## src/rtl/mem_arbiter_if.sv

```systemverilog
// Cache/RAM side bundle for mem_arbiter: per-CPU icache/dcache request lanes plus the RAM strobes.
// Vector fields are packed CPU-major; CPU c owns bit c of 1-bit lanes and bits [c*W +: W] of word lanes.
interface mem_arbiter_if #(
    parameter int unsigned CPUS = 2,
    parameter int unsigned W    = 32
);
    logic [CPUS-1:0]   iREN;
    logic [CPUS*W-1:0] iaddr;
    logic [CPUS-1:0]   iwait;
    logic [CPUS*W-1:0] iload;
    logic [CPUS-1:0]   dREN;
    logic [CPUS-1:0]   dWEN;
    logic [CPUS*W-1:0] daddr;
    logic [CPUS*W-1:0] dstore;
    logic [CPUS-1:0]   dwait;
    logic [CPUS*W-1:0] dload;
    logic              ramREN;
    logic              ramWEN;
    logic [W-1:0]      ramaddr;
    logic [W-1:0]      ramstore;
    logic [W-1:0]      ramload;
    logic [1:0]        ramstate;

    modport slave (
        input  iREN, iaddr, dREN, dWEN, daddr, dstore, ramload, ramstate,
        output iwait, iload, dwait, dload, ramREN, ramWEN, ramaddr, ramstore
    );

    modport master (
        output iREN, iaddr, dREN, dWEN, daddr, dstore, ramload, ramstate,
        input  iwait, iload, dwait, dload, ramREN, ramWEN, ramaddr, ramstore
    );
endinterface

```

## src/rtl/mem_arbiter.sv

```systemverilog
// Arbitrates per-CPU icache/dcache requests onto one single-port RAM; data beats instruction, RR within class.
// Define MEMARB_PERF_EN to add dgrant_cnt/igrant_cnt/stall_cnt performance counters.
module mem_arbiter #(
    parameter int unsigned CPUS = 2,
    parameter int unsigned W    = 32
) (
    input  logic         CLK,
    input  logic         nRST,
    mem_arbiter_if.slave bus,
    output logic         ram_err
`ifdef MEMARB_PERF_EN
    ,
    output logic [31:0]  dgrant_cnt,
    output logic [31:0]  igrant_cnt,
    output logic [31:0]  stall_cnt
`endif
);
    localparam int unsigned PW = (CPUS > 1) ? $clog2(CPUS) : 1;

    typedef enum logic {IDLE, GRANT} state_t;
    typedef enum logic [1:0] {
        RS_FREE   = 2'b00,
        RS_BUSY   = 2'b01,
        RS_ACCESS = 2'b10,
        RS_ERROR  = 2'b11
    } ramstate_t;

    state_t            state_q, state_d;
    logic              cls_d_q, wr_q;
    logic [PW-1:0]     cpu_q, d_rr_q, i_rr_q, next_ptr;
    logic [CPUS-1:0]   dreq;
    logic              pick_found, pick_d, pick_wr;
    logic [PW-1:0]     pick_cpu, idx;
    logic              strobe, done, err_hit;
    logic [W-1:0]      sel_iaddr, sel_daddr, sel_dstore;
    ramstate_t         rs;
    logic [CPUS-1:0]   iwait_c, dwait_c;
    logic [CPUS*W-1:0] iload_c, dload_c;
    logic              ramREN_c, ramWEN_c;
    logic [W-1:0]      ramaddr_c, ramstore_c;

    assign dreq       = bus.dREN | bus.dWEN;
    assign rs         = ramstate_t'(bus.ramstate);
    assign sel_iaddr  = bus.iaddr[cpu_q*W +: W];
    assign sel_daddr  = bus.daddr[cpu_q*W +: W];
    assign sel_dstore = bus.dstore[cpu_q*W +: W];
    assign next_ptr   = (cpu_q == PW'(CPUS - 1)) ? '0 : cpu_q + 1'b1;

    // Data pass runs first so any data request pre-empts every instruction request.
    always_comb begin
        pick_found = 1'b0;
        pick_d     = 1'b0;
        pick_wr    = 1'b0;
        pick_cpu   = '0;
        idx        = '0;
        for (int unsigned k = 0; k < CPUS; k++) begin
            idx = PW'((32'(d_rr_q) + k) % CPUS);
            if (!pick_found && dreq[idx]) begin
                pick_found = 1'b1;
                pick_d     = 1'b1;
                pick_cpu   = idx;
                pick_wr    = bus.dWEN[idx];
            end
        end
        for (int unsigned k = 0; k < CPUS; k++) begin
            idx = PW'((32'(i_rr_q) + k) % CPUS);
            if (!pick_found && bus.iREN[idx]) begin
                pick_found = 1'b1;
                pick_cpu   = idx;
            end
        end
    end

    always_comb begin
        state_d    = state_q;
        ramREN_c   = 1'b0;
        ramWEN_c   = 1'b0;
        ramaddr_c  = '0;
        ramstore_c = '0;
        iwait_c    = '1;
        dwait_c    = '1;
        iload_c    = '0;
        dload_c    = '0;
        strobe     = 1'b0;
        done       = 1'b0;
        err_hit    = 1'b0;
        unique case (state_q)
            IDLE: begin
                if (pick_found) state_d = GRANT;
            end
            GRANT: begin
                // The winner's own strobe gates the whole grant, so a withdrawn request drops the RAM strobes at once.
                strobe = cls_d_q ? (wr_q ? bus.dWEN[cpu_q] : bus.dREN[cpu_q]) : bus.iREN[cpu_q];
                if (!strobe) begin
                    state_d = IDLE;
                end else begin
                    ramREN_c   = !(cls_d_q && wr_q);
                    ramWEN_c   = cls_d_q && wr_q;
                    ramaddr_c  = cls_d_q ? sel_daddr : sel_iaddr;
                    ramstore_c = (cls_d_q && wr_q) ? sel_dstore : '0;
                    if (rs == RS_ACCESS) begin
                        done    = 1'b1;
                        state_d = IDLE;
                        if (cls_d_q) begin
                            dwait_c[cpu_q] = 1'b0;
                            if (!wr_q) dload_c[cpu_q*W +: W] = bus.ramload;
                        end else begin
                            iwait_c[cpu_q]         = 1'b0;
                            iload_c[cpu_q*W +: W]  = bus.ramload;
                        end
                    end else if (rs == RS_ERROR) begin
                        err_hit = 1'b1;
                        state_d = IDLE;
                    end
                end
            end
            default: state_d = IDLE;
        endcase
    end

    assign bus.ramREN   = ramREN_c;
    assign bus.ramWEN   = ramWEN_c;
    assign bus.ramaddr  = ramaddr_c;
    assign bus.ramstore = ramstore_c;
    assign bus.iwait    = iwait_c;
    assign bus.dwait    = dwait_c;
    assign bus.iload    = iload_c;
    assign bus.dload    = dload_c;

    always_ff @(posedge CLK or negedge nRST) begin
        if (!nRST) begin
            state_q <= IDLE;
            cls_d_q <= 1'b0;
            wr_q    <= 1'b0;
            cpu_q   <= '0;
            d_rr_q  <= '0;
            i_rr_q  <= '0;
            ram_err <= 1'b0;
        end else begin
            state_q <= state_d;
            if (state_q == IDLE && pick_found) begin
                cls_d_q <= pick_d;
                cpu_q   <= pick_cpu;
                wr_q    <= pick_wr;
            end
            if (done) begin
                if (cls_d_q) d_rr_q <= next_ptr;
                else         i_rr_q <= next_ptr;
            end
            if (err_hit) ram_err <= 1'b1;
        end
    end

`ifdef MEMARB_PERF_EN
    logic any_req;
    assign any_req = (|dreq) | (|bus.iREN);

    always_ff @(posedge CLK or negedge nRST) begin
        if (!nRST) begin
            dgrant_cnt <= '0;
            igrant_cnt <= '0;
            stall_cnt  <= '0;
        end else begin
            if (done && cls_d_q)  dgrant_cnt <= dgrant_cnt + 32'd1;
            if (done && !cls_d_q) igrant_cnt <= igrant_cnt + 32'd1;
            if (any_req && !done) stall_cnt  <= stall_cnt + 32'd1;
        end
    end
`endif
endmodule

```

## src/flat_wrapper.sv

```systemverilog
// flat-port wrapper written by rule: the top's interface ports become plain ports
module mem_arbiter_flat 
#(
    parameter int unsigned CPUS = 2,
    parameter int unsigned W    = 32
)
  (CLK, nRST, ram_err, bus_iREN, bus_iaddr, bus_dREN, bus_dWEN, bus_daddr, bus_dstore, bus_ramload, bus_ramstate, bus_iwait, bus_iload, bus_dwait, bus_dload, bus_ramREN, bus_ramWEN, bus_ramaddr, bus_ramstore);
  mem_arbiter_if #(.CPUS(CPUS), .W(W)) bus_i ();
  input  logic CLK;
  input  logic nRST;
  output logic ram_err;
  input wire logic [$bits(bus_i.iREN)-1:0] bus_iREN;
  input wire logic [$bits(bus_i.iaddr)-1:0] bus_iaddr;
  input wire logic [$bits(bus_i.dREN)-1:0] bus_dREN;
  input wire logic [$bits(bus_i.dWEN)-1:0] bus_dWEN;
  input wire logic [$bits(bus_i.daddr)-1:0] bus_daddr;
  input wire logic [$bits(bus_i.dstore)-1:0] bus_dstore;
  input wire logic [$bits(bus_i.ramload)-1:0] bus_ramload;
  input wire logic [$bits(bus_i.ramstate)-1:0] bus_ramstate;
  output wire logic [$bits(bus_i.iwait)-1:0] bus_iwait;
  output wire logic [$bits(bus_i.iload)-1:0] bus_iload;
  output wire logic [$bits(bus_i.dwait)-1:0] bus_dwait;
  output wire logic [$bits(bus_i.dload)-1:0] bus_dload;
  output wire logic [$bits(bus_i.ramREN)-1:0] bus_ramREN;
  output wire logic [$bits(bus_i.ramWEN)-1:0] bus_ramWEN;
  output wire logic [$bits(bus_i.ramaddr)-1:0] bus_ramaddr;
  output wire logic [$bits(bus_i.ramstore)-1:0] bus_ramstore;
  assign bus_i.iREN = bus_iREN;
  assign bus_i.iaddr = bus_iaddr;
  assign bus_i.dREN = bus_dREN;
  assign bus_i.dWEN = bus_dWEN;
  assign bus_i.daddr = bus_daddr;
  assign bus_i.dstore = bus_dstore;
  assign bus_i.ramload = bus_ramload;
  assign bus_i.ramstate = bus_ramstate;
  assign bus_iwait = bus_i.iwait;
  assign bus_iload = bus_i.iload;
  assign bus_dwait = bus_i.dwait;
  assign bus_dload = bus_i.dload;
  assign bus_ramREN = bus_i.ramREN;
  assign bus_ramWEN = bus_i.ramWEN;
  assign bus_ramaddr = bus_i.ramaddr;
  assign bus_ramstore = bus_i.ramstore;
  mem_arbiter #(.CPUS(CPUS), .W(W)) u_core (.CLK(CLK), .nRST(nRST), .bus(bus_i), .ram_err(ram_err));
endmodule
```

## config.mk

```make
export PLATFORM = asap7
export DESIGN_NAME = mem_arbiter_flat
export DESIGN_NICKNAME = d
export VERILOG_FILES = /design/src/rtl/mem_arbiter_if.sv /design/src/rtl/mem_arbiter.sv /design/src/flat_wrapper.sv
export SDC_FILE = /design/constraint.sdc
export NUM_CORES = 1
export LEC_CHECK = 0
export ABC_AREA = 1
export ABC_CLOCK_PERIOD_IN_PS = 300
export BUFFER_PORTS_ARGS = -buffer_cell BUFx3_ASAP7_75t_R
export CORE_AREA = 1 1 13.8 14
export CORNER = BC
export CTS_CLUSTER_DIAMETER = 25
export DETAILED_ROUTE_END_ITERATION = 10
export DIE_AREA = 0 0 14.8 15
export PLACE_DENSITY = 0.73
export SETUP_SLACK_MARGIN = 20.0
export SLEW_MARGIN = 15
export SYNTH_ARGS = -nofsm -noshare
export SYNTH_HDL_FRONTEND = slang
export SYNTH_SLANG_ARGS = --single-unit
```

## constraint.sdc

```tcl
# times in ps, capacitances in fF
create_clock -name CLK -period 300 [get_ports CLK]
set_input_delay 45 -clock CLK [delete_from_list [all_inputs] [get_ports CLK]]
set_output_delay 45 -clock CLK [all_outputs]
set_load 10 [all_outputs]
```

## asap7_excerpts/config.mk

```make
# Some lines of asap7/config.mk
# The design's config.mk overrides what is set with ?=.
export DONT_USE_CELLS          = *x1p*_ASAP7* *xp*_ASAP7*
export DONT_USE_CELLS          += SDF* ICG*
export MIN_ROUTING_LAYER       ?= M2
export MIN_CLK_ROUTING_LAYER   ?= M4
export MAX_ROUTING_LAYER       ?= M7
```

## asap7_excerpts/tech.lef

```lef
# Some lines of asap7/lef/asap7_tech_1x_201209.lef
LAYER M2
  TYPE ROUTING ;
  DIRECTION HORIZONTAL ;
  WIDTH 0.018 ;
  PITCH 0.045 0.036 ;
END M2
LAYER M3
  TYPE ROUTING ;
  DIRECTION VERTICAL ;
  PITCH 0.036 ;
  WIDTH 0.018 ;
END M3
LAYER M4
  TYPE ROUTING ;
  DIRECTION HORIZONTAL ;
  PITCH 0.048 ;
  WIDTH 0.024 ;
END M4
LAYER M5
  TYPE ROUTING ;
  DIRECTION VERTICAL ;
  PITCH 0.048 ;
  WIDTH 0.024 ;
END M5
LAYER M6
  TYPE ROUTING ;
  DIRECTION HORIZONTAL ;
  PITCH 0.064 ;
  WIDTH 0.032 ;
END M6
LAYER M7
  TYPE ROUTING ;
  DIRECTION VERTICAL ;
  PITCH 0.064 ;
  WIDTH 0.032 ;
  TYPE ROUTING ;
  DIRECTION VERTICAL ;
END M7
# Some lines of asap7/lef/asap7sc7p5t_28_R_1x_220121a.lef
SITE asap7sc7p5t
  CLASS CORE ;
  SIZE 0.054 BY 0.270 ;
END asap7sc7p5t
```

## asap7_excerpts/setRC.tcl

```tcl
# Some lines of asap7/setRC.tcl
# kohm/um and fF/um, for estimates until the routed wires are extracted.
set_layer_rc -layer M2 -resistance 4.62311E-02 -capacitance 1.84542E-01
set_layer_rc -layer M3 -resistance 3.63251E-02 -capacitance 1.53955E-01
set_layer_rc -layer M4 -resistance 2.03083E-02 -capacitance 1.89434E-01
set_layer_rc -layer M5 -resistance 1.93005E-02 -capacitance 1.71593E-01
set_layer_rc -layer M6 -resistance 1.18619E-02 -capacitance 1.76146E-01
set_layer_rc -layer M7 -resistance 1.25311E-02 -capacitance 1.47030E-01
set_wire_rc -signal -resistance 3.23151E-02 -capacitance 1.73323E-01
set_wire_rc -clock -resistance 5.13971E-02 -capacitance 1.44549E-01
```

## asap7_excerpts/cells.lib

```liberty
/* An excerpt, not the whole library; the values are those that the flow read. Cells: for some kinds
   of gate, the type with the most instances after synthesis of the first run. Some cells of the
   worst setup path after layout of the first run are included. Some of that path's arcs have their
   delay table, with only the index points near the path's slews and loads. The other tables are
   samples, cut to their first index points. Units and nominal conditions, the same in each file,
   are given once. Other cells, attributes and tables are omitted. */
/* asap7/lib/NLDM/asap7sc7p5t_AO_RVT_FF_nldm_211120.lib.gz */
library (asap7sc7p5t_AO_RVT_FF_nldm_211120) {
  delay_model : table_lookup;
  capacitive_load_unit (1,ff);
  leakage_power_unit : "1pW";
  time_unit : "1ps";
  voltage_unit : "1V";
  input_threshold_pct_fall : 50;
  input_threshold_pct_rise : 50;
  nom_temperature : 0;
  nom_voltage : 0.77;
  output_threshold_pct_fall : 50;
  output_threshold_pct_rise : 50;
  slew_lower_threshold_pct_fall : 10;
  slew_lower_threshold_pct_rise : 10;
  slew_upper_threshold_pct_fall : 90;
  slew_upper_threshold_pct_rise : 90;
  operating_conditions (PVT_0P77V_0C) {
    process : 1;
    temperature : 0;
    voltage : 0.77;
  }
  lu_table_template (delay_template_7x7_x1) {
    variable_1 : input_net_transition;
    variable_2 : total_output_net_capacitance;
  }
  cell (AOI21x1_ASAP7_75t_R) {
    area : 0.11664;
    pin (Y) {
      direction : output;
      function : "(!A1 * !B) + (!A2 * !B)";
      timing () {
        related_pin : "A2";
        timing_sense : negative_unate;
        timing_type : combinational;
        cell_rise (delay_template_7x7_x1) {
          index_1 ("20, 40");
          index_2 ("1.44, 2.88, 5.76");
          values ( \
            "12.7651, 16.7629, 24.143", \
            "15.8286, 20.4805, 28.7235" \
          );
        }
      }
    }
    pin (A1) {
      direction : input;
      capacitance : 1.23979;
    }
    pin (A2) {
      direction : input;
      capacitance : 1.08977;
    }
    pin (B) {
      direction : input;
      capacitance : 1.24162;
    }
  }
}
/* asap7/lib/NLDM/asap7sc7p5t_INVBUF_RVT_FF_nldm_220122.lib.gz */
library (asap7sc7p5t_INVBUF_RVT_FF_nldm_211120) {
  lu_table_template (delay_template_7x7_x1) {
    variable_1 : input_net_transition;
    variable_2 : total_output_net_capacitance;
  }
  cell (BUFx12f_ASAP7_75t_R) {
    area : 0.26244;
    pin (Y) {
      direction : output;
      function : "A";
      timing () {
        related_pin : "A";
        timing_sense : positive_unate;
        timing_type : combinational;
        cell_rise (delay_template_7x7_x1) {
          index_1 ("10, 20");
          index_2 ("5.76, 11.52");
          values ( \
            "13.2901, 15.1454", \
            "15.7783, 17.655" \
          );
        }
      }
    }
    pin (A) {
      direction : input;
      capacitance : 2.60175;
    }
  }
  cell (BUFx2_ASAP7_75t_R) {
    area : 0.0729;
    leakage_power () {
      value : 86.9786;
    }
    pin (Y) {
      direction : output;
      function : "A";
    }
    pin (A) {
      direction : input;
      capacitance : 0.577042;
    }
  }
  cell (INVx8_ASAP7_75t_R) {
    area : 0.1458;
    pin (Y) {
      direction : output;
      function : "!A";
      timing () {
        related_pin : "A";
        timing_sense : negative_unate;
        timing_type : combinational;
        cell_rise (delay_template_7x7_x1) {
          index_1 ("10, 20");
          index_2 ("5.76, 11.52");
          values ( \
            "6.68606, 8.97572", \
            "8.6711, 11.6708" \
          );
        }
      }
    }
    pin (A) {
      direction : input;
      capacitance : 5.12139;
    }
  }
}
/* asap7/lib/NLDM/asap7sc7p5t_OA_RVT_FF_nldm_211120.lib.gz */
library (asap7sc7p5t_OA_RVT_FF_nldm_211120) {
  power_lut_template (power_template_7x7_x1) {
    variable_1 : input_transition_time;
    variable_2 : total_output_net_capacitance;
  }
  cell (OA21x2_ASAP7_75t_R) {
    area : 0.10206;
    leakage_power () {
      value : 118.393;
    }
    pin (Y) {
      direction : output;
      function : "(A1 * B) + (A2 * B)";
      internal_power () {
        related_pin : "B";
        when : "(!A1 * A2)";
        rise_power (power_template_7x7_x1) {
          index_1 ("5, 10, 20");
          index_2 ("1.44, 2.88, 5.76");
          values ( \
            "0.2211, 0.231332, 0.242734", \
            "0.215092, 0.224645, 0.236653", \
            "0.210249, 0.217085, 0.221296" \
          );
        }
      }
    }
    pin (A1) {
      direction : input;
      capacitance : 0.618357;
    }
    pin (A2) {
      direction : input;
      capacitance : 0.64849;
    }
    pin (B) {
      direction : input;
      capacitance : 0.636321;
    }
  }
}
/* asap7/lib/NLDM/asap7sc7p5t_SIMPLE_RVT_FF_nldm_211120.lib.gz */
library (asap7sc7p5t_SIMPLE_RVT_FF_nldm_250407) {
  lu_table_template (delay_template_7x7) {
    variable_1 : input_net_transition;
    variable_2 : total_output_net_capacitance;
  }
  power_lut_template (power_template_7x7) {
    variable_1 : input_transition_time;
    variable_2 : total_output_net_capacitance;
  }
  cell (AND3x1_ASAP7_75t_R) {
    area : 0.08748;
    cell_leakage_power : 64.4823;
    leakage_power () {
      value : 64.4823;
    }
    pin (Y) {
      direction : output;
      function : "(A * B * C)";
      timing () {
        related_pin : "A";
        timing_sense : positive_unate;
        timing_type : combinational;
        cell_rise (delay_template_7x7) {
          index_1 ("5, 10");
          index_2 ("1.44, 2.88");
          values ( \
            "18.6404, 23.0903", \
            "19.9042, 24.3472" \
          );
        }
      }
      internal_power () {
        related_pin : "C";
        rise_power (power_template_7x7) {
          index_1 ("5, 10");
          index_2 ("0.72, 1.44, 2.88");
          values ( \
            "0.362125, 0.371959, 0.383826", \
            "0.351447, 0.361175, 0.373079" \
          );
        }
      }
    }
    pin (A) {
      direction : input;
      capacitance : 0.653322;
    }
    pin (B) {
      direction : input;
      capacitance : 0.612447;
    }
    pin (C) {
      direction : input;
      capacitance : 0.645417;
    }
  }
}
```

The excerpt's cells in the synthesized netlist of the first run
{"lib_cell": "OA21x2", "n": 99, "total_area_um2": 10.104}
{"lib_cell": "AND3x1", "n": 96, "total_area_um2": 8.398}
{"lib_cell": "BUFx2", "n": 49, "total_area_um2": 3.572}
{"lib_cell": "AOI21x1", "n": 6, "total_area_um2": 0.700}
{"lib_cell": "BUFx12f", "n": 3, "total_area_um2": 0.787}
{"lib_cell": "INVx8", "n": 1, "total_area_um2": 0.146}
{"lib_cell": "other types (18)", "n": 268, "total_area_um2": 28.548}
{"lib_cell": "all cells", "n": 522, "total_area_um2": 52.255}

Worst setup path after layout of the first run, arc by arc
Loads are pin plus wire capacitance. Wire resistance can move a delay away from a plain table lookup.
{"block": "layout_launch", "path_kind": "reg2out", "launch_clk_at_ps": 34.2}
{"lib_cell": "DFFASRHQNx1", "pins": "CLK to QN", "edge_in_out": "rise to fall", "input_wire_delay_ps": 0.0, "in_slew_ps": 9.2, "load_cap_fF": 2.34, "cell_delay_ps": 45.6, "t_out_ps": 79.8}
{"lib_cell": "BUFx6f", "pins": "A to Y", "edge_in_out": "fall to fall", "input_wire_delay_ps": 0.1, "in_slew_ps": 24.4, "load_cap_fF": 10.03, "cell_delay_ps": 20.9, "t_out_ps": 100.9}
{"lib_cell": "INVx8", "pins": "A to Y", "edge_in_out": "fall to rise", "input_wire_delay_ps": 0.3, "in_slew_ps": 12.9, "load_cap_fF": 6.92, "cell_delay_ps": 7.6, "t_out_ps": 108.7}
{"lib_cell": "NOR2x2", "pins": "B to Y", "edge_in_out": "rise to fall", "input_wire_delay_ps": 0.5, "in_slew_ps": 9.6, "load_cap_fF": 1.26, "cell_delay_ps": 6.8, "t_out_ps": 116.0}
{"lib_cell": "NOR2x1", "pins": "B to Y", "edge_in_out": "fall to rise", "input_wire_delay_ps": 0.1, "in_slew_ps": 8.6, "load_cap_fF": 2.36, "cell_delay_ps": 11.3, "t_out_ps": 127.4}
{"lib_cell": "BUFx3", "pins": "A to Y", "edge_in_out": "rise to rise", "input_wire_delay_ps": 0.4, "in_slew_ps": 17.9, "load_cap_fF": 1.21, "cell_delay_ps": 15.0, "t_out_ps": 142.7}
{"lib_cell": "OAI21x1", "pins": "A2 to Y", "edge_in_out": "rise to fall", "input_wire_delay_ps": 0.1, "in_slew_ps": 6.2, "load_cap_fF": 2.57, "cell_delay_ps": 10.0, "t_out_ps": 152.9}
{"lib_cell": "AOI21x1", "pins": "A2 to Y", "edge_in_out": "fall to rise", "input_wire_delay_ps": 0.3, "in_slew_ps": 23.5, "load_cap_fF": 2.33, "cell_delay_ps": 15.8, "t_out_ps": 169.0}
{"lib_cell": "BUFx3", "pins": "A to Y", "edge_in_out": "rise to rise", "input_wire_delay_ps": 0.2, "in_slew_ps": 22.3, "load_cap_fF": 1.65, "cell_delay_ps": 16.4, "t_out_ps": 185.6}
{"lib_cell": "BUFx6f", "pins": "A to Y", "edge_in_out": "rise to rise", "input_wire_delay_ps": 0.2, "in_slew_ps": 7.2, "load_cap_fF": 8.16, "cell_delay_ps": 14.3, "t_out_ps": 200.0}
{"lib_cell": "BUFx12f", "pins": "A to Y", "edge_in_out": "rise to rise", "input_wire_delay_ps": 1.0, "in_slew_ps": 12.6, "load_cap_fF": 7.20, "cell_delay_ps": 13.9, "t_out_ps": 214.9}
{"lib_cell": "AND3x1", "pins": "A to Y", "edge_in_out": "rise to rise", "input_wire_delay_ps": 1.6, "in_slew_ps": 9.7, "load_cap_fF": 1.84, "cell_delay_ps": 20.9, "t_out_ps": 237.4}
{"lib_cell": "BUFx6f", "pins": "A to Y", "edge_in_out": "rise to rise", "input_wire_delay_ps": 0.3, "in_slew_ps": 16.5, "load_cap_fF": 10.41, "cell_delay_ps": 17.7, "t_out_ps": 255.4}
{"block": "layout_path_end", "t_arrival_ps": 257.1, "required_ps": 255.0, "path_slack_ps": -2.1}

==> flow_metrics.tcl, run 1 <==
set metrics [dict create \
    cpMaxStageDelayCell "DFFASRHQNx1" \
    ys_seq_area_share_pct 5.08 \
    wl_per_cell_um 2.70 \
    switching_share_pct 52.8 \
    drv_cap 0 \
    tightest_slew_ps 122 \
    r2r_slack_ps 80 \
    cp_num_buf_inv 7 \
    reg2regPathDepth 12 \
    final_net_count 1206 \
    die-area_um2 222 \
    failed_checks "negative setup slack" \
    cp-end-kind "primary output" \
    crit_fanout 7 \
    p_clk_share_pct 2.4 \
    power.total_w 0.00254 \
    p_leak_nw 98.4 \
    fmax_mhz 3310 \
    num_rows 47 \
    clk_latency_ps 35 \
    wl_m4_um 405 \
    start_kind "flop" \
    cts_made_buffers 3 \
    first_global_vias 6605 \
    cp_common_cell "BUFx6f" \
    timing.rr.start "u_core.cpu_q" \
    synth_cell_types 24 \
    synth_area_per_cell_um2 0.100 \
    internal_power_w 0.00120 \
    routed_wl_um 2880 \
    synth_adder_area_share_pct 0 \
    synth-compound-area-share_pct 37.3 \
    dpl_cell_area_um2 89.8 \
    grt_setup_unrepaired "true" \
    status "finished with violations" \
    fp.dieW_um 14.8 \
    maxSlewViolCount 0 \
    syn_area_um2 52.3 \
    synth_xor_area_share_pct 0 \
    fin_worst_skew_ps 1.19 \
    drtPass1Iterations 4 \
    h-tree-depth 1 \
    critPathKind "reg2out" \
    stdcell_area_um2 111 \
    wl_m2_um 883 \
    synth_cells 522 \
    cts.clk_slew.worst_paths_ps 10 \
    yosys_warnings 1 \
    worst_slack_ps -2.05 \
    syn2layout_area_growth_pct 113 \
    via_per_inst 6.98 \
    r2r-end "u_core.d_rr_q" \
    fillerInstances 764 \
    grtUsageTotal_pct 13.6 \
    period_minus_slack_ps 302 \
    ir_drop_uv 7030 \
    ios 433 \
    drc 0 \
    final.period_utilization_pct 101 \
    fp.dieH_um 15 \
    hpwl_um 2050 \
    core_area_um2 162 \
    most-common-layout-cells "BUFx3 (262), BUFx6f (215), OA21x2 (99), AND3x1 (95), NOR2x2 (41)" \
    grt_pass1_wl_um 3780 \
    antenna_cells 0 \
    synthSimpleGateAreaFrac_pct 45.9 \
    overflow 0 \
    layout.cells.most_common "BUFx3" \
    final-hold-violation-count 0 \
    slew_headroom_pct 62.0 \
    synth_comb_area_leader "simple AND/OR/NAND/NOR gates" \
    pwr-share-seq_pct 3.0 \
    first_iter_violations 149 \
    dp_worst_setup_slack_ps 5.18 \
    vias 7432 \
    ant_nets 0 \
    ys_seq_elements 7 \
    cts.sinks 7 \
    cp.arrival_ps 257 \
    combinationalPowerShare_pct 94.7 \
    setup_viol 11 \
    switchingPower_w 0.00134 \
    critPathMaxStageDelay_ps 46 \
    clk_path_buf_depth 2 \
    wl_m3_um 1290 \
    p_per_area_nw_per_um2 22800 \
    hold_class "in2async" \
    path_cells "BUFx6f, INVx8, NOR2x2, NOR2x1, BUFx3, OAI21x1, AOI21x1, BUFx3, BUFx6f, BUFx12f, AND3x1, BUFx6f" \
    io_buffers 432 \
    required_ps 255 \
    start_util_pct 32.3 \
    cts_tree "built" \
    root_buffer "BUFx4" \
    grt_max_degree 67 \
    cpLargestDelayFamily "buffers and inverters" \
    fin_util_pct 68.8 \
    gp_congestion 0.609 \
    drive_above_1_share_pct 71.2 \
]
==> kinds of logic (layout without fill, tap and decap cells) <==
family          Yosys count  count (layout)
flops                     7               7
buf+inv                  77             520
compound gates          184             184
simple gates            253             253
other cells               1               7
==> power groups by stage <==
stage | Clock (W) | Sequential [W] | Combinational, W
2_1_floorplan | 0 | 0.0000719 | 0.00160
3_3_place_gp | 0 | 0.0000792 | 0.00196
3_5_place_dp | 0 | 0.0000793 | 0.00196
4_1_cts | 0.0000607 | 0.0000754 | 0.00210
5_1_grt | 0.0000621 | 0.0000767 | 0.00246
6_report | 0.0000602 | 0.0000753 | 0.00240
==> worst register-to-register path: stages (launching register included) <==
cell         delay (ps)
DFFASRHQNx1          46
BUFx6f               21
INVx8                 8
NOR2x2                7
NOR2x1               11
NOR2x1               10
AOI211x1             19
NAND2x2              12
BUFx6f               15
BUFx12f              14
BUFx12f              17
BUFx3                18
NAND2x2               8
==> synthesized netlist by cell type (all sizes together) <==
| cell type | number | area [µm²] |
|---|---|---|
| TIEHI | 1 | 0.0437 |
| NOR2 | 75 | 8.19 |
| DFFASRHQN | 7 | 2.65 |
| INV | 17 | 0.846 |
| AO21 | 37 | 3.24 |
| AOI211 | 1 | 0.175 |
| OAI21 | 8 | 0.933 |
| AO22 | 33 | 4.33 |
| AOI21 | 6 | 0.700 |
| OR2 | 2 | 0.175 |
| NAND2 | 40 | 3.67 |
| BUF | 60 | 5.23 |
| AND2 | 39 | 3.47 |
| AND3 | 96 | 8.40 |
| OR3 | 1 | 0.0875 |
| OA21 | 99 | 10.1 |
==> sequential cells by signal, summed over array words and instances (netlist names) <==
register        cells
u_core.cls_d_q      1
u_core.cpu_q        1
u_core.d_rr_q       1
u_core.i_rr_q       1
u_core.ram_err      1
u_core.state_q      1
u_core.wr_q         1
==> cell type report <==
class / instances / area [µm²] / share of cell area (%)
clock buffer: 4 / 0.539 / 0.485
inverter: 17 / 0.860 / 0.774
multi-input combinational: 437 / 44.5 / 40.0
sequential: 7 / 2.65 / 2.39
tap: 94 / 2.74 / 2.46
tie: 7 / 0.306 / 0.275
timing repair buffer: 498 / 59.5 / 53.5
timing repair inverter: 1 / 0.0875 / 0.0787
==> stage by stage <==
step	hold WS, ps	instances	TNS [ps]
after global routing	3.81	1065	-378
after detailed placement	46.2	1013	0
after floorplan	28.1	528	0
after CTS	3.41	1047	0
after global placement	45.6	1013	0
final	4.43	1065	-9.23
==> per-layer routing <==
metal  share of wire (%)  vias to the layer above  global-route usage [%]
M7                     0                        -                       0
M1                     -                     2693                       -
M5                    11                        0                    8.50
M3                    45                      750                    24.8
M6                     0                        0                       0
M4                    14                      294                    6.13
M2                    31                     3695                    27.9
==> worst max path at each step <==
stage                            start       endpoint  slack [ps]  cells after the start
final                     u_core.cpu_q  bus_iload[45]          -2                     12
after global routing      u_core.cpu_q  bus_iload[15]          -8                     12
after CTS                 u_core.cpu_q  bus_dload[28]           5                     11
after detailed placement  u_core.cpu_q   bus_dload[0]           5                      9
after global placement    u_core.cpu_q   bus_dload[0]           8                      9
after floorplan           u_core.cpu_q  bus_dload[54]          38                      8
==> timing repair <==
action | CTS | global route
endpoints found under the setup margin | 198 | 198
resized for setup | 261 | 240
hold buffers | 0 | 0
endpoints found under the hold margin | 0 | 0
pin swaps | 8 | 7
cloned | 11 | 10
setup buffers | 19 | 8
Power figures use the tool's default switching activity.
==> inputs of run 2 (changes only) <==
ABC_CLOCK_PERIOD_IN_PS = default   (was 300)
CAP_MARGIN = 20   (was default)
CTS_BUF_LIST = BUFx2_ASAP7_75t_R BUFx4_ASAP7_75t_R BUFx8_ASAP7_75t_R   (was default)
==> run 2 against run 1 <==
  * The run still ends with negative setup slack unresolved
  * Sequential power about the same
  * Fmax increased by 0.15%
  * Design area decreased by 0.16%
  * Die area unchanged
  * Clock skew increased by 0.24 ps
  * Non-clock buffer count unchanged
  * Sequential cell count unchanged
  * Worst setup slack improved by 0.46 ps
  * Total power decreased by 0.86%
  * Clock power decreased by 35%
  * Core utilization decreased by 0.11 points
  * Critical path type unchanged
  * Critical endpoint is now bus_iload[48]
  * Highest routed layer unchanged
==> flow_metrics.tcl, run 2 (same netlist as run 1, synthesis figures left out) <==
set metrics [dict create \
    status "finished with violations" \
    failed_checks "negative setup slack" \
    cts.sinks 7 \
    crit_fanout 8 \
    fin_hold_ws_ps 3.82 \
    drive_above_1_share_pct 71.2 \
    required_ps 255 \
    num_rows 47 \
    dp_worst_setup_slack_ps 5.18 \
    wl_m4_um 402 \
    first_iter_violations 159 \
    cp-end-kind "primary output" \
    period_minus_slack_ps 302 \
    fin_util_pct 68.7 \
    die-area_um2 222 \
    ir_drop_uv 6910 \
    p_per_area_nw_per_um2 22700 \
    cts.clk_slew.worst_paths_ps 10 \
    antenna_cells 0 \
    cts_tree "built" \
    io_buffers 432 \
    vias 7467 \
    cts_made_buffers 3 \
    routed_wl_um 2880 \
    layout.cells.most_common "BUFx3" \
    maxSlewViolCount 0 \
    h-tree-depth 1 \
    start_kind "flop" \
    drtPass1Iterations 3 \
    fp.dieW_um 14.8 \
    final-hold-violation-count 0 \
    drc 0 \
    critPathKind "reg2out" \
    most-common-layout-cells "BUFx3 (262), BUFx6f (215), OA21x2 (99), AND3x1 (95), NOR2x2 (41)" \
    overflow 0 \
    wl_m2_um 889 \
    hold_class "in2async" \
    finalSetupTns_ps -5.25 \
    drv_cap 0 \
    setup_viol 7 \
    p_leak_nw 98.2 \
    fp.dieH_um 15 \
    worst_slack_ps -1.59 \
    fillerInstances 765 \
    ant_nets 0 \
    wl_m3_um 1290 \
    final_net_count 1206 \
    tightest_slew_ps 120 \
    cp.arrival_ps 257 \
    hpwl_um 2050 \
    syn2layout_area_growth_pct 112 \
    start_util_pct 32.3 \
    fmax_mhz 3320 \
    ios 433 \
    clk_path_buf_depth 2 \
    grtUsageTotal_pct 13.6 \
    gp_congestion 0.609 \
    final.period_utilization_pct 101 \
    highest_layer "M5" \
    fin_worst_skew_ps 1.43 \
    slew_headroom_pct 62.5 \
    via_per_inst 7.01 \
    core_area_um2 162 \
    clk_latency_ps 35 \
    grt_setup_unrepaired "true" \
    grt_pass1_wl_um 3780 \
    wl_per_cell_um 2.71 \
    first_global_vias 6603 \
    grt_max_degree 67 \
    root_buffer "BUFx4" \
]
## run 2: cell count changes in the layout (fill, tap and decap cells not counted), sizes merged
cell / change
BUF: -1
INV: +1
## run 2: what timing repair did
item / 4_1_cts / 5_1_grt
endpoints found under the setup margin: 198 / 198
cloned: 11 / 10
pin swaps: 8 / 7
setup buffers: 19 / 8
resized for setup: 261 / 240
hold buffers: 0 / 0
## run 2: through the flow
stage	total power (W)	cell area [µm²]	cells
2_1_floorplan	0.00167	52.5	528
3_3_place_gp	0.00204	89.8	1013
3_5_place_dp	0.00204	89.8	1013
5_1_grt	0.00258	111	1065
4_1_cts	0.00222	102	1047
6_report	0.00252	111	1065
## run 2: final cells by class
cell class	instances	area (µm²)	area share [%]
flip-flops and latches	7	2.65	2.39
multi-input cells	437	44.5	40.1
clock inverters	1	0.0583	0.0525
well taps	94	2.74	2.47
clock buffers	3	0.306	0.276
inverters	17	0.860	0.775
tie cells	7	0.306	0.276
repair inverters	1	0.0875	0.0788
repair buffers	498	59.5	53.6
## run 2: path summary, 6_finish.rpt
kind | slack, ps | cells past startpoint | from | end
min | 4 | 1 | nRST | u_core.wr_q
max reg2reg | 80 | 12 | u_core.cpu_q | u_core.d_rr_q
min in group CLK | 27 | 3 | bus_ramstate[1] | u_core.state_q
max | -2 | 11 | u_core.cpu_q | bus_iload[48]
max in group asynchronous | 285 | 1 | nRST | u_core.cls_d_q
min reg2reg | 48 | 2 | u_core.ram_err | u_core.ram_err
## run 2: worst max-delay path, stage by stage, from the launching register on
cell and delay [ps]:
DFFASRHQNx1 46, BUFx6f 21, INVx8 8, NOR2x2 7, NOR2x1 11, BUFx3 15, OAI21x1 10, AOI21x1 16
BUFx6f 22, BUFx6f 18, AND3x1 22, BUFx6f 18
## run 2: metal layers
metal | GRT usage, % | vias to the layer above
M4 | 6.13 | 290
M1 | - | 2693
M5 | 8.50 | 0
M2 | 27.9 | 3718
M3 | 24.8 | 766
M6 | 0 | 0
M7 | 0 | -
## run 2: where the power goes
part           switching, W  internal, W
clock network     0.0000142    0.0000248
registers         0.0000120    0.0000633
logic               0.00131      0.00109
